## src/rtl/fabric_boot_ctrl.sv

```systemverilog
// rtl/fabric_boot_ctrl.sv - boot sequencer: source select, word forwarding, source-0 retries
// Optional LOAD inactivity timeout is compiled in with FABRIC_BOOT_TIMEOUT_EN.
module fabric_boot_ctrl #(
  parameter int          NUM_SRC        = 2,
  parameter int          DATA_W         = 32,
  parameter int          SLOT_W         = 4,
  parameter logic [31:0] LEN_WORDS      = 32'hEA2,
  parameter int          MAX_RETRIES    = 3,
  parameter int          TIMEOUT_CYCLES = 65536,
  localparam int         MSW            = (NUM_SRC > 1) ? $clog2(NUM_SRC) : 1
) (
  input  logic                      clk_i,
  input  logic                      rst_i,
  input  logic [MSW-1:0]            mode_i,
  input  logic [SLOT_W-1:0]         slot_i,
  input  logic                      reboot_i,
  input  logic [NUM_SRC-1:0]        src_valid_i,
  input  logic [NUM_SRC*DATA_W-1:0] src_data_i,
  input  logic [NUM_SRC-1:0]        src_busy_i,
  input  logic                      cfg_busy_i,
  input  logic                      configured_i,
  output logic                      ctrl_start_o,
  output logic [SLOT_W-1:0]         ctrl_slot_o,
  output logic [NUM_SRC-1:0]        src_en_o,
  output logic                      bitstream_valid_o,
  output logic [DATA_W-1:0]         bitstream_data_o,
  output logic                      boot_busy_o,
  output logic                      boot_done_o,
  output logic                      boot_error_o,
  output logic [1:0]                retry_cnt_o,
  output logic [31:0]               word_cnt_o
);

  typedef enum logic [2:0] {IDLE, START, LOAD, DRAIN, DONE, ERROR} state_t;

  state_t             state, nxt;
  logic [MSW-1:0]     mode_s1, mode_s2, sel, sel_n;
  logic [1:0]         sync_fill;
  logic               autoboot, busy_q;
  logic               sel_valid, accept, last_word, abort, retry, boot_req;
  logic [DATA_W-1:0]  sel_data;
  logic [NUM_SRC-1:0] sel_onehot;
  logic               unused_busy;
`ifdef FABRIC_BOOT_TIMEOUT_EN
  logic [31:0]        idle_cnt;
`endif

  assign unused_busy = ^src_busy_i;

  always_comb begin
    sel_valid  = 1'b0;
    sel_data   = '0;
    sel_onehot = '0;
    for (int k = 0; k < NUM_SRC; k++) begin
      sel_onehot[k] = (int'(sel) == k);
      if (int'(sel) == k) begin
        sel_valid = src_valid_i[k];
        sel_data  = src_data_i[k*DATA_W +: DATA_W];
      end
    end
  end

  always_comb begin
    accept    = (state == LOAD) && sel_valid;
    last_word = accept && (word_cnt_o + 32'd1 == LEN_WORDS);
    abort     = (state == LOAD) && !last_word &&
                ((sel == '0) && busy_q && !src_busy_i[0]);
`ifdef FABRIC_BOOT_TIMEOUT_EN
    if ((state == LOAD) && !sel_valid && (idle_cnt == 32'(TIMEOUT_CYCLES - 1)))
      abort = 1'b1;
`endif
    retry    = abort && (sel == '0) && (int'(retry_cnt_o) < MAX_RETRIES);
    // Autoboot waits until the mode synchronizer holds a real sample.
    boot_req = (state inside {IDLE, DONE, ERROR}) &&
               (reboot_i || ((state == IDLE) && autoboot && (sync_fill == 2'd2)));
    sel_n    = boot_req ? mode_s2 : sel;
    nxt      = state;
    case (state)
      IDLE, DONE, ERROR: if (boot_req) nxt = START;
      START:             nxt = (int'(sel) >= NUM_SRC) ? ERROR : LOAD;
      LOAD: begin
        if (last_word)  nxt = DRAIN;
        else if (retry) nxt = START;
        else if (abort) nxt = ERROR;
      end
      DRAIN:             if (!cfg_busy_i && configured_i) nxt = DONE;
      default:           nxt = IDLE;
    endcase
  end

  always_ff @(posedge clk_i) begin
    if (rst_i) begin
      state             <= IDLE;
      mode_s1           <= '0;
      mode_s2           <= '0;
      sel               <= '0;
      sync_fill         <= '0;
      autoboot          <= 1'b1;
      busy_q            <= 1'b0;
      ctrl_start_o      <= 1'b0;
      ctrl_slot_o       <= '0;
      src_en_o          <= '0;
      bitstream_valid_o <= 1'b0;
      bitstream_data_o  <= '0;
      boot_busy_o       <= 1'b0;
      boot_done_o       <= 1'b0;
      boot_error_o      <= 1'b0;
      retry_cnt_o       <= '0;
      word_cnt_o        <= '0;
`ifdef FABRIC_BOOT_TIMEOUT_EN
      idle_cnt          <= '0;
`endif
    end else begin
      mode_s1 <= mode_i;
      mode_s2 <= mode_s1;
      if (sync_fill != 2'd2) sync_fill <= sync_fill + 2'd1;
      busy_q  <= src_busy_i[0];
      state   <= nxt;
      sel     <= sel_n;
      bitstream_valid_o <= accept;
      if (accept) begin
        bitstream_data_o <= sel_data;
        word_cnt_o       <= word_cnt_o + 32'd1;
      end
      if (boot_req) begin
        ctrl_slot_o <= slot_i;
        word_cnt_o  <= '0;
        retry_cnt_o <= '0;
        autoboot    <= 1'b0;
      end
      // A retry keeps both the latched source and slot.
      if (retry) begin
        retry_cnt_o <= retry_cnt_o + 2'd1;
        word_cnt_o  <= '0;
      end
      ctrl_start_o <= (nxt == START) && (sel_n == '0);
      src_en_o     <= (nxt == LOAD || nxt == DRAIN) ? sel_onehot : '0;
      boot_busy_o  <= (nxt inside {START, LOAD, DRAIN});
      boot_done_o  <= (nxt == DONE);
      boot_error_o <= (nxt == ERROR);
`ifdef FABRIC_BOOT_TIMEOUT_EN
      if (accept || state != LOAD) idle_cnt <= '0;
      else                         idle_cnt <= idle_cnt + 32'd1;
`endif
    end
  end

endmodule

```

## config.mk

```make
export PLATFORM = ihp-sg13g2
export DESIGN_NAME = fabric_boot_ctrl
export DESIGN_NICKNAME = d
export VERILOG_FILES = /design/src/rtl/fabric_boot_ctrl.sv
export SDC_FILE = /design/constraint.sdc
export NUM_CORES = 1
export LEC_CHECK = 0
export BUFFER_PORTS_ARGS = -buffer_cell sg13g2_buf_4
export CORE_MARGIN = 22
export CORE_UTILIZATION = 55
export CTS_CLUSTER_DIAMETER = 40
export DETAILED_ROUTE_END_ITERATION = 12
export PLACE_DENSITY = 0.95
export SYNTH_ARGS = -nofsm -noshare
export SYNTH_HDL_FRONTEND = slang
export SYNTH_SLANG_ARGS = --single-unit
```

## constraint.sdc

```tcl
create_clock -name clk_i -period 4.6 [get_ports clk_i]
set_input_delay 0 -clock clk_i [delete_from_list [all_inputs] [get_ports clk_i]]
set_output_delay 0 -clock clk_i [all_outputs]
set_load 0.01 [all_outputs]
```

==> results of run 1 <==
-- power by group through the flow --
stage,Clock (mW),Combinational (mW),Sequential (mW)
after floorplan,0,0.0865,1.09
after global placement,0,0.175,1.09
after detailed placement,0,0.181,1.09
after CTS,0.470,0.223,1.08
after global routing,0.504,0.261,1.09
final,0.476,0.246,1.09
-- cell families (layout without fill, tap and decap cells) --
group,Yosys count,in the layout,synth area share
DFF,87,87,0.4952
and+or+nand+nor,262,262,0.2919
xor gates and xnor gates,35,35,0.05902
other,1,87,0.0008432
AOI/OAI and AO/OA,17,17,0.01981
muxes,37,37,0.07842
buffers and inverters,53,297,0.05481
-- layout make-up --
| type | instances | area (um^2) | share of cell area |
|---|---|---|---|
| Multi-Input combinational cell | 351 | 3866 | 0.3005 |
| Inverter | 15 | 81.65 | 0.006345 |
| Clock inverter | 9 | 48.99 | 0.003807 |
| Clock buffer | 17 | 391.9 | 0.03046 |
| Timing Repair Buffer | 256 | 3585 | 0.2786 |
| Sequential cell | 87 | 4262 | 0.3312 |
| Tie cell | 87 | 631.4 | 0.04907 |
-- metrics by stage --
stage                     instances  hold slack (ns)  setup WS (ns)  cell area [um^2]  utilization
final                           822          0.02369          2.123             12870       0.8524
after global placement          728           0.1553          2.286             11320       0.7496
after CTS                       822         0.002855          2.135             12870       0.8524
after global routing            822         0.006320          1.965             12870       0.8524
after detailed placement        728           0.1617          2.147             11320       0.7496
after floorplan                 578          0.09013          2.806              9232            -
-- worst max path at each step --
| stage | from | endpoint | cells after the start |
|---|---|---|---|
| floorplan | word_cnt_o[12] | word_cnt_o[21] | 11 |
| global placement | word_cnt_o[10] | word_cnt_o[25] | 9 |
| detailed placement | word_cnt_o[10] | word_cnt_o[15] | 9 |
| CTS | word_cnt_o[10] | word_cnt_o[31] | 9 |
| global route | word_cnt_o[10] | word_cnt_o[25] | 9 |
| finish | word_cnt_o[10] | word_cnt_o[31] | 9 |
-- what timing repair did --
action,in CTS,in global routing
setup buffers,0,0
hold endpoints to repair,42,0
endpoints found under the setup margin,0,0
hold buffers,68,0
-- registers in the layout, summed over array words and instances, names as in the netlist --
signal,flops
bitstream_data_o,32
bitstream_valid_o,1
boot_busy_o,1
busy_q,1
boot_error_o,1
state,3
mode_s2,1
boot_done_o,1
mode_s1,1
ctrl_start_o,1
autoboot,1
sync_fill,2
ctrl_slot_o,4
retry_cnt_o,2
sel,1
src_en_o,2
word_cnt_o,32
-- placed cells by master, fill, tap and decap left out --
cell type      Yosys  routed
a21o_1             4       4
a21oi_1            8       8
nand4_1           10      10
o21ai_1            4       4
nor3_2            32      32
and2_1             3       3
or4_1              2       2
nand3_1           14      14
mux2_2             2       2
dlygate4sd3_1      0      68
or2_2              2       2
mux2_1            35      35
nand2b_1           5       5
dfrbpq_1          87      87
nor4_2             2       2
nor2b_1           12      12
inv_1             15      24
nor3_1            54      54
nand2_1           23      23
xnor2_1           24      24
and3_1             3       3
buf_4              2     154
or2_1              2       2
buf_1             21      35
xor2_1            11      11
nor2_1            86      86
and4_1             3       3
a22oi_1            1       1
nor4_1             8       8
buf_8              5      16
tiehi              1      87
nand2_2            1       1
-- critical path: stages (launching register included) --
cell and delay (ns):
dfrbpq_1 0.23, nand3_1 0.28, or4_1 0.37, nor4_2 0.22, mux2_2 0.23, and4_1 0.14
nor3_2 0.30, buf_1 0.22, buf_1 0.27, nor3_2 0.09
-- routing by layer --
| layer | global-route usage | wire length [um] | share of wire |
|---|---|---|---|
| Metal3 | 0.1650 | 10180 | 0.38 |
| Metal5 | 0 | 8 | 0.00030 |
| Metal4 | 0.01424 | 2368 | 0.089 |
| Metal2 | 0.3456 | 13920 | 0.53 |
==> results.txt, run 1 <==
critical path type = flop to flop
Final period util = 0.5386
Fin. Hold Viols = 0
Max IR drop VDD = 0.002037 V
clock group share of total power = 0.263
DRT iter0 DRCs = 460
Area Growth Syn to Fin = 49.49%
clock root cell = buf_4
GRT Util Overall = 0.1253
Wirelength per Cell = 32.20 um
number of port buffers = 153
ranking of synthesized cells by area = dfrbpq_1 (50%), mux2_1 (7.4%), nor2_1 (7.3%)
clk buf depth = 2
HP Class = input pin to flop
pwr dens = 140.5 mW/mm^2
sequential share of the synthesized area = 0.4952
number of global-route vias before repair = 4948
worst hold path depth = 4
CP max FO = 8
largest net degree at the start of global routing = 17
CP Launch Type = flop
crit end category = flop
die area = 0.02859 mm^2
max_cap viols = 0
Layout Skew = 0.004350 ns
reg2reg start = word_cnt_o[10]
cell accounting for the most synthesized area = dfrbpq_1
first-pass iteration count of the detailed router = 4
Vias = 5028
Row Count = 32
outcome = complete, but fails checks
WP data required = 4.81 ns
TritonCTS Buffers = 17
Clk Latency, worst-skew pair = 0.34 ns
grt ovf = 0
Worst Path Arrival = 2.69 ns
top-count cell post-synth = dfrbpq_1
RSZ-0062 raised after global routing = false
TNS Setup = 0 ns
r2r setup slk = 2.12 ns
core area = 0.01510 mm^2
post-cts resize count = 0
Comb pwr share = 0.136
n_taps = 0
vias per inst = 6.117
most common library cells after synthesis = dfrbpq_1 (87), nor2_1 (86), nor3_1 (54)
Slew headroom = 0.8392
Max Slew Vio Count = 0
Worst Tran Pin Value = 0.4033 ns
Initial Util = 0.5702
first-pass GRT wire length = 39660 um
Yosys reg bits = 87
Ant. Diodes = 0
worst reg-to-reg path cell count = 9
filler cell count = 436
HP Start = src_data_i[16]
Switching Fraction = 0.1888
CTS tree = done
die height = 169.1 um
Period minus WS final = 2.477 ns
I/O pins = 155
sw power = 0.3414 mW
fraction of layout cells with a size suffix above 1 = 0.2543
HPWL Detailed = 16180 um
Min-Delay Endpoint = bitstream_data_o[16]
initial antenna violation count = 0
final WL = 26470 um
GPL Wtd Cong = 0.5777
H-Tree Depth = 4
ys flop type = dfrbpq_1
failing checks = max-fanout violations
FF-to-FF End = word_cnt_o[31]
Final #Nets = 893
Int Power = 1.467 mW
Synth Area per Inst = 17.49 um^2
Residual DRC = 0
Ys Warns = 1
endpoints failing setup = 0
Chip Width = 169.1 um
leak pwr = 273.7 nW
Unique masters post-synth = 32
top-area cell type share of the netlist area = 0.4952
cells after synthesis = 492
Synth Cell Area = 0.008608 mm^2
clk sink count = 87
Power Total = 1.808 mW
max-fanout violation count = 1
Clock Pin Slew Worst Setup and Hold Paths = 0.04 ns
Max Clock Freq = 403.6 MHz
post-route ant nets = 0
sequential share of power = 0.601
Note: power is estimated with default switching activity, not from simulation.
==> inputs of run 2 (changes only) <==
Settings changed: CORE_UTILIZATION 55 to 48, PLACE_DENSITY 0.95 to 0.88.
Clock period 4.6 ns to 2.1 ns, I/O delays scaled along.
==> run 2 against run 1 <==
Effect of this change: the flow still finishes with violations (max-fanout violations); wire length decreased by 12%; cell area increased by 1.1%; die area increased by 11%; fmax increased by 33%; non-clock buffer count increased by 11; sequential power increased by 120%; via count decreased by 7.9%; flip-flop and latch count unchanged; clock power increased by 110%; first-iteration DRC count decreased by 17%; cell count increased by 1.3%; critical path type unchanged; critical endpoint is now bitstream_data_o[11]; highest routed layer is now Metal4.
==> results.txt, run 2 (same netlist as run 1, synthesis figures left out) <==
clock root cell = buf_4
fraction of layout cells with a size suffix above 1 = 0.2545
first-pass iteration count of the detailed router = 5
HPWL Detailed = 15810 um
Clk Latency, worst-skew pair = 0.33 ns
commonest non-fill, non-tap cell in the layout = buf_4
number of port buffers = 153
Layout Skew = 0.008036 ns
post-cts resize count = 0
Row Count = 35
outcome = complete, but fails checks
WP data required = 2.31 ns
TNS Setup = 0 ns
Max Clock Freq = 536.8 MHz
most frequent cells in the layout = buf_4 (154), dfrbpq_1 (87), tiehi (87)
GPL Wtd Cong = 0.5885
Clock Pin Slew Worst Setup and Hold Paths = 0.03 ns
Vias = 4631
failing checks = max-fanout violations
CTS tree = done
endpoints failing setup = 0
core area = 0.01765 mm^2
Placed Area = 0.01134 mm^2
vias per inst = 5.559
Fin. Hold Viols = 0
GRT Util Overall = 0.09904
area of the multi-input gates = 0.003866 mm^2
Initial Util = 0.4876
filler cell count = 676
final WL = 23240 um
Max Slew Vio Count = 0
clk sink count = 87
H-Tree Depth = 4
number of global-route vias before repair = 4687
max-fanout violation count = 1
post-route ant nets = 0
Top Registers = bitstream_data_o (32), word_cnt_o (32), ctrl_slot_o (4)
crit end category = flop
CP Launch Type = flop
Final #Nets = 904
Worst Path Arrival = 2.07 ns
pwr dens = 300.8 mW/mm^2
die height = 177.9 um
Area Growth Syn to Fin = 51.18%
CP max FO = 8
Final period util = 0.8871
Ant. Diodes = 0
Chip Width = 177.9 um
largest net degree at the start of global routing = 17
grt ovf = 0
Wirelength per Cell = 27.90 um
Worst Tran Pin Value = 0.3606 ns
I/O pins = 155
worst hold path depth = 5
FF/Latch Area = 0.004262 mm^2
clk buf depth = 2
cell area after layout = 0.01301 mm^2
leak pwr = 419.2 nW
critical path type = flop to flop
RSZ-0062 raised after global routing = false
die area = 0.03165 mm^2
first-pass GRT wire length = 34910 um
Max IR drop VDD = 0.004344 V
TritonCTS Buffers = 17
Slew headroom = 0.8562
worst reg-to-reg path cell count = 7
initial antenna violation count = 0
DRT iter0 DRCs = 382
n_taps = 0
Period minus WS final = 1.863 ns
Residual DRC = 0
max_cap viols = 0
HP Class = input pin to flop
run 2: cell count changes in the layout (fill, tap and decap cells not counted), sizes merged:
cell	change
dlygate4sd3	+5
buf	+6
run 2: stage by stage:
step	worst slack [ns]	cells	utilization	hold slack, ns	total power, mW
6_report	0.2370	833	0.7371	0.03079	3.914
2_1_floorplan	0.3055	578	-	0.09013	2.587
3_5_place_dp	0.1273	731	0.6424	0.1543	2.791
4_1_cts	0.1052	830	0.7349	0.01536	3.899
3_3_place_gp	0.1794	731	0.6424	0.1538	2.777
5_1_grt	0.1385	833	0.7371	0.03078	4.036
run 2: cell type report:
| class | count | share of cell area |
|---|---|---|
| Sequential cell | 87 | 0.3275 |
| Clock buffer | 17 | 0.03012 |
| Timing Repair Buffer | 267 | 0.2867 |
| Tie cell | 87 | 0.04852 |
| Clock inverter | 9 | 0.003765 |
| Multi-Input combinational cell | 351 | 0.2971 |
| Inverter | 15 | 0.006274 |
run 2: where the power goes:
group / total, mW / switching [mW] / internal, mW
registers: 2.37 / 0.0332 / 2.34
logic: 0.518 / 0.227 / 0.291
clock network: 1.02 / 0.435 / 0.587
run 2: timing repair:
item                                    CTS  global route
hold buffers                             73             0
hold endpoints to repair                 46             0
setup buffers                             0             3
endpoints found under the setup margin    0            15
run 2: worst paths after layout:
check | startpoint | endpoint | slack, ns
worst max-delay path | sel | bitstream_data_o[11] | 0.24
worst min-delay path | reboot_i | ctrl_slot_o[0] | 0.03
worst max register to register | sel | bitstream_data_o[11] | 0.24
worst min register to register | mode_s1 | mode_s2 | 0.28
run 2: routing by layer:
metal / vias up / routed length [um] / global-route usage
Metal5: - / 0 / 0
Metal3: 145 / 9124 / 0.1328
Metal2: 2172 / 13140 / 0.2757
Metal4: 0 / 971 / 0.006095
Metal1: 2314 / - / -
run 2: worst max-delay path: stages, from the launching register on:
cell	delay (ns)
dfrbpq_1	0.25
buf_1	0.16
buf_1	0.25
buf_1	0.27
mux2_1	0.22
dlygate4sd3_1	0.40
nor2_1	0.13
nor3_1	0.06
==> inputs of run 3 (changes only) <==
Settings changed: CORE_UTILIZATION 48 to 35, PLACE_DENSITY 0.88 to 0.7.
==> run 3 against run 2 <==
Effect of this change: the run still ends with max-fanout violations unresolved; critical path depth did not move; worst hold slack worse by 0.014 ns; cell area rose by 1.3%; fmax up 1.5%; combinational power decreased by 6.4%; critical path type unchanged; critical endpoint is now bitstream_data_o[3]; highest routed layer is now Metal5.
==> results.txt, run 3 (same netlist as run 1, synthesis figures left out) <==
outcome = complete, but fails checks
failing checks = max-fanout violations
HPWL Detailed = 16270 um
Max Slew Vio Count = 0
largest net degree at the start of global routing = 17
clk buf depth = 2
Metal3 Routed Length = 9533 um
Area Growth Syn to Fin = 53.10%
DRT iter0 DRCs = 252
worst reg-to-reg path cell count = 7
grt ovf = 0
HP Class = input pin to flop
first-pass iteration count of the detailed router = 4
critical path type = flop to flop
Final period util = 0.8736
Wirelength per Cell = 25.40 um
Period minus WS final = 1.835 ns
fraction of layout cells with a size suffix above 1 = 0.2588
crit end category = flop
core area = 0.02425 mm^2
CP Launch Type = flop
first-pass GRT wire length = 31230 um
die height = 200.8 um
die area = 0.04033 mm^2
Row Count = 41
WL Metal4 = 368 um
Residual DRC = 0
CP Launch Point = sel
GRT Util Overall = 0.06970
Worst Path Arrival = 2.01 ns
clock root cell = buf_8
post-cts resize count = 0
sequential share of power = 0.524
H-Tree Depth = 4
CP max FO = 8
clock group share of total power = 0.369
Worst Tran Pin Value = 0.3483 ns
most frequent cells in the layout = buf_4 (155), dfrbpq_1 (87), tiehi (87)
leak pwr = 804.6 nW
Fin. Hold Viols = 0
Vias = 4272
pwr dens = 343.7 mW/mm^2
TNS Setup = 0 ns
Slew headroom = 0.8611
Initial Util = 0.3549
Cells after DPL = 734
Top Registers = bitstream_data_o (32), word_cnt_o (32), ctrl_slot_o (4)
Clk Latency, worst-skew pair = 0.30 ns
endpoints failing setup = 0
Max IR drop VDD = 0.007245 V
worst hold path depth = 4
WP data required = 2.27 ns
Final #Nets = 894
HP Start = src_data_i[38]
Layout Skew = 0.006992 ns
Ant. Diodes = 0
number of global-route vias before repair = 4501
Switching Fraction = 0.1667
reg2reg start = sel
max_cap viols = 0
TritonCTS Buffers = 17
final WL = 20910 um
final std cells w/o fill = 823
vias per inst = 5.191
Chip Width = 200.8 um
sw power = 0.7551 mW
clk sink count = 87
Clock Pin Slew Worst Setup and Hold Paths = 0.03 ns
Metal2 wire length = 10990 um
Int Power = 3.773 mW
GPL Wtd Cong = 0.5694
number of port buffers = 153
initial antenna violation count = 0
Max Clock Freq = 545.1 MHz
n_taps = 0
Comb pwr share = 0.107
max-fanout violation count = 1
post-route ant nets = 0
commonest non-fill, non-tap cell in the layout = buf_4
I/O pins = 155
Top Layer Used = Metal5
RSZ-0062 raised after global routing = false
CTS tree = done
==> run 3: cell count changes in the layout (fill, tap and decap cells not counted) <==
| cell | change |
|---|---|
| buf_1 | +2 |
| buf_4 | +1 |
| buf_16 | +16 |
| dlygate4sd3_1 | -13 |
| buf_8 | -16 |
==> run 3: worst paths after layout <==
kind / to / slack, ns
worst min-delay path: bitstream_data_o[6] / 0.02
worst min register to register: mode_s2 / 0.26
worst max register to register: bitstream_data_o[3] / 0.27
worst max-delay path: bitstream_data_o[3] / 0.27
==> run 3: area by class of cell <==
cell class              count  area, um^2
inverters                  15       81.65
fillers                  1290       11070
clock buffers              17       749.3
flip-flops and latches     87        4262
multi-input cells         351        3866
repair buffers            257        3538
clock inverters             9       48.99
tie cells                  87       631.4
==> run 3: timing repair <==
item                                    in CTS  in global routing
endpoints found under the hold margin       37                  0
endpoints found under the setup margin       0                 28
hold buffers                                60                  0
setup buffers                                0                  3
==> run 3: critical path, cell delays in order, from the launching register on <==
cell	delay, ns
dfrbpq_1	0.27
buf_1	0.23
buf_1	0.24
buf_1	0.25
mux2_1	0.21
dlygate4sd3_1	0.39
nor2_1	0.07
nor3_1	0.04
==> run 3: metrics by stage <==
stage / power, mW / setup slack [ns] / cell area, um^2 / util / hold slack, ns
2_1_floorplan: 2.587 / 0.3055 / 9232 / - / 0.09013
3_3_place_gp: 2.787 / 0.1365 / 11380 / 0.4691 / 0.1569
3_5_place_dp: 2.798 / 0.1004 / 11380 / 0.4691 / 0.1571
4_1_cts: 4.567 / 0.08568 / 13150 / 0.5424 / 0.0001024
5_1_grt: 4.682 / 0.1204 / 13180 / 0.5434 / 0.01246
6_report: 4.529 / 0.2653 / 13180 / 0.5434 / 0.01633
==> run 3: routing by layer <==
metal	GRT usage	vias to the layer above
Metal1	-	2306
Metal3	0.1116	70
Metal5	0	-
Metal2	0.1742	1892
Metal4	0	4
==> run 3: power groups by stage <==
stage               Clock, mW  Sequential (mW)  Combinational, mW
finish                   1.67             2.38              0.485
detailed placement          0             2.39              0.403
global placement            0             2.39              0.396
global route             1.78             2.38              0.527
floorplan                   0             2.40              0.189
CTS                      1.71             2.37              0.481
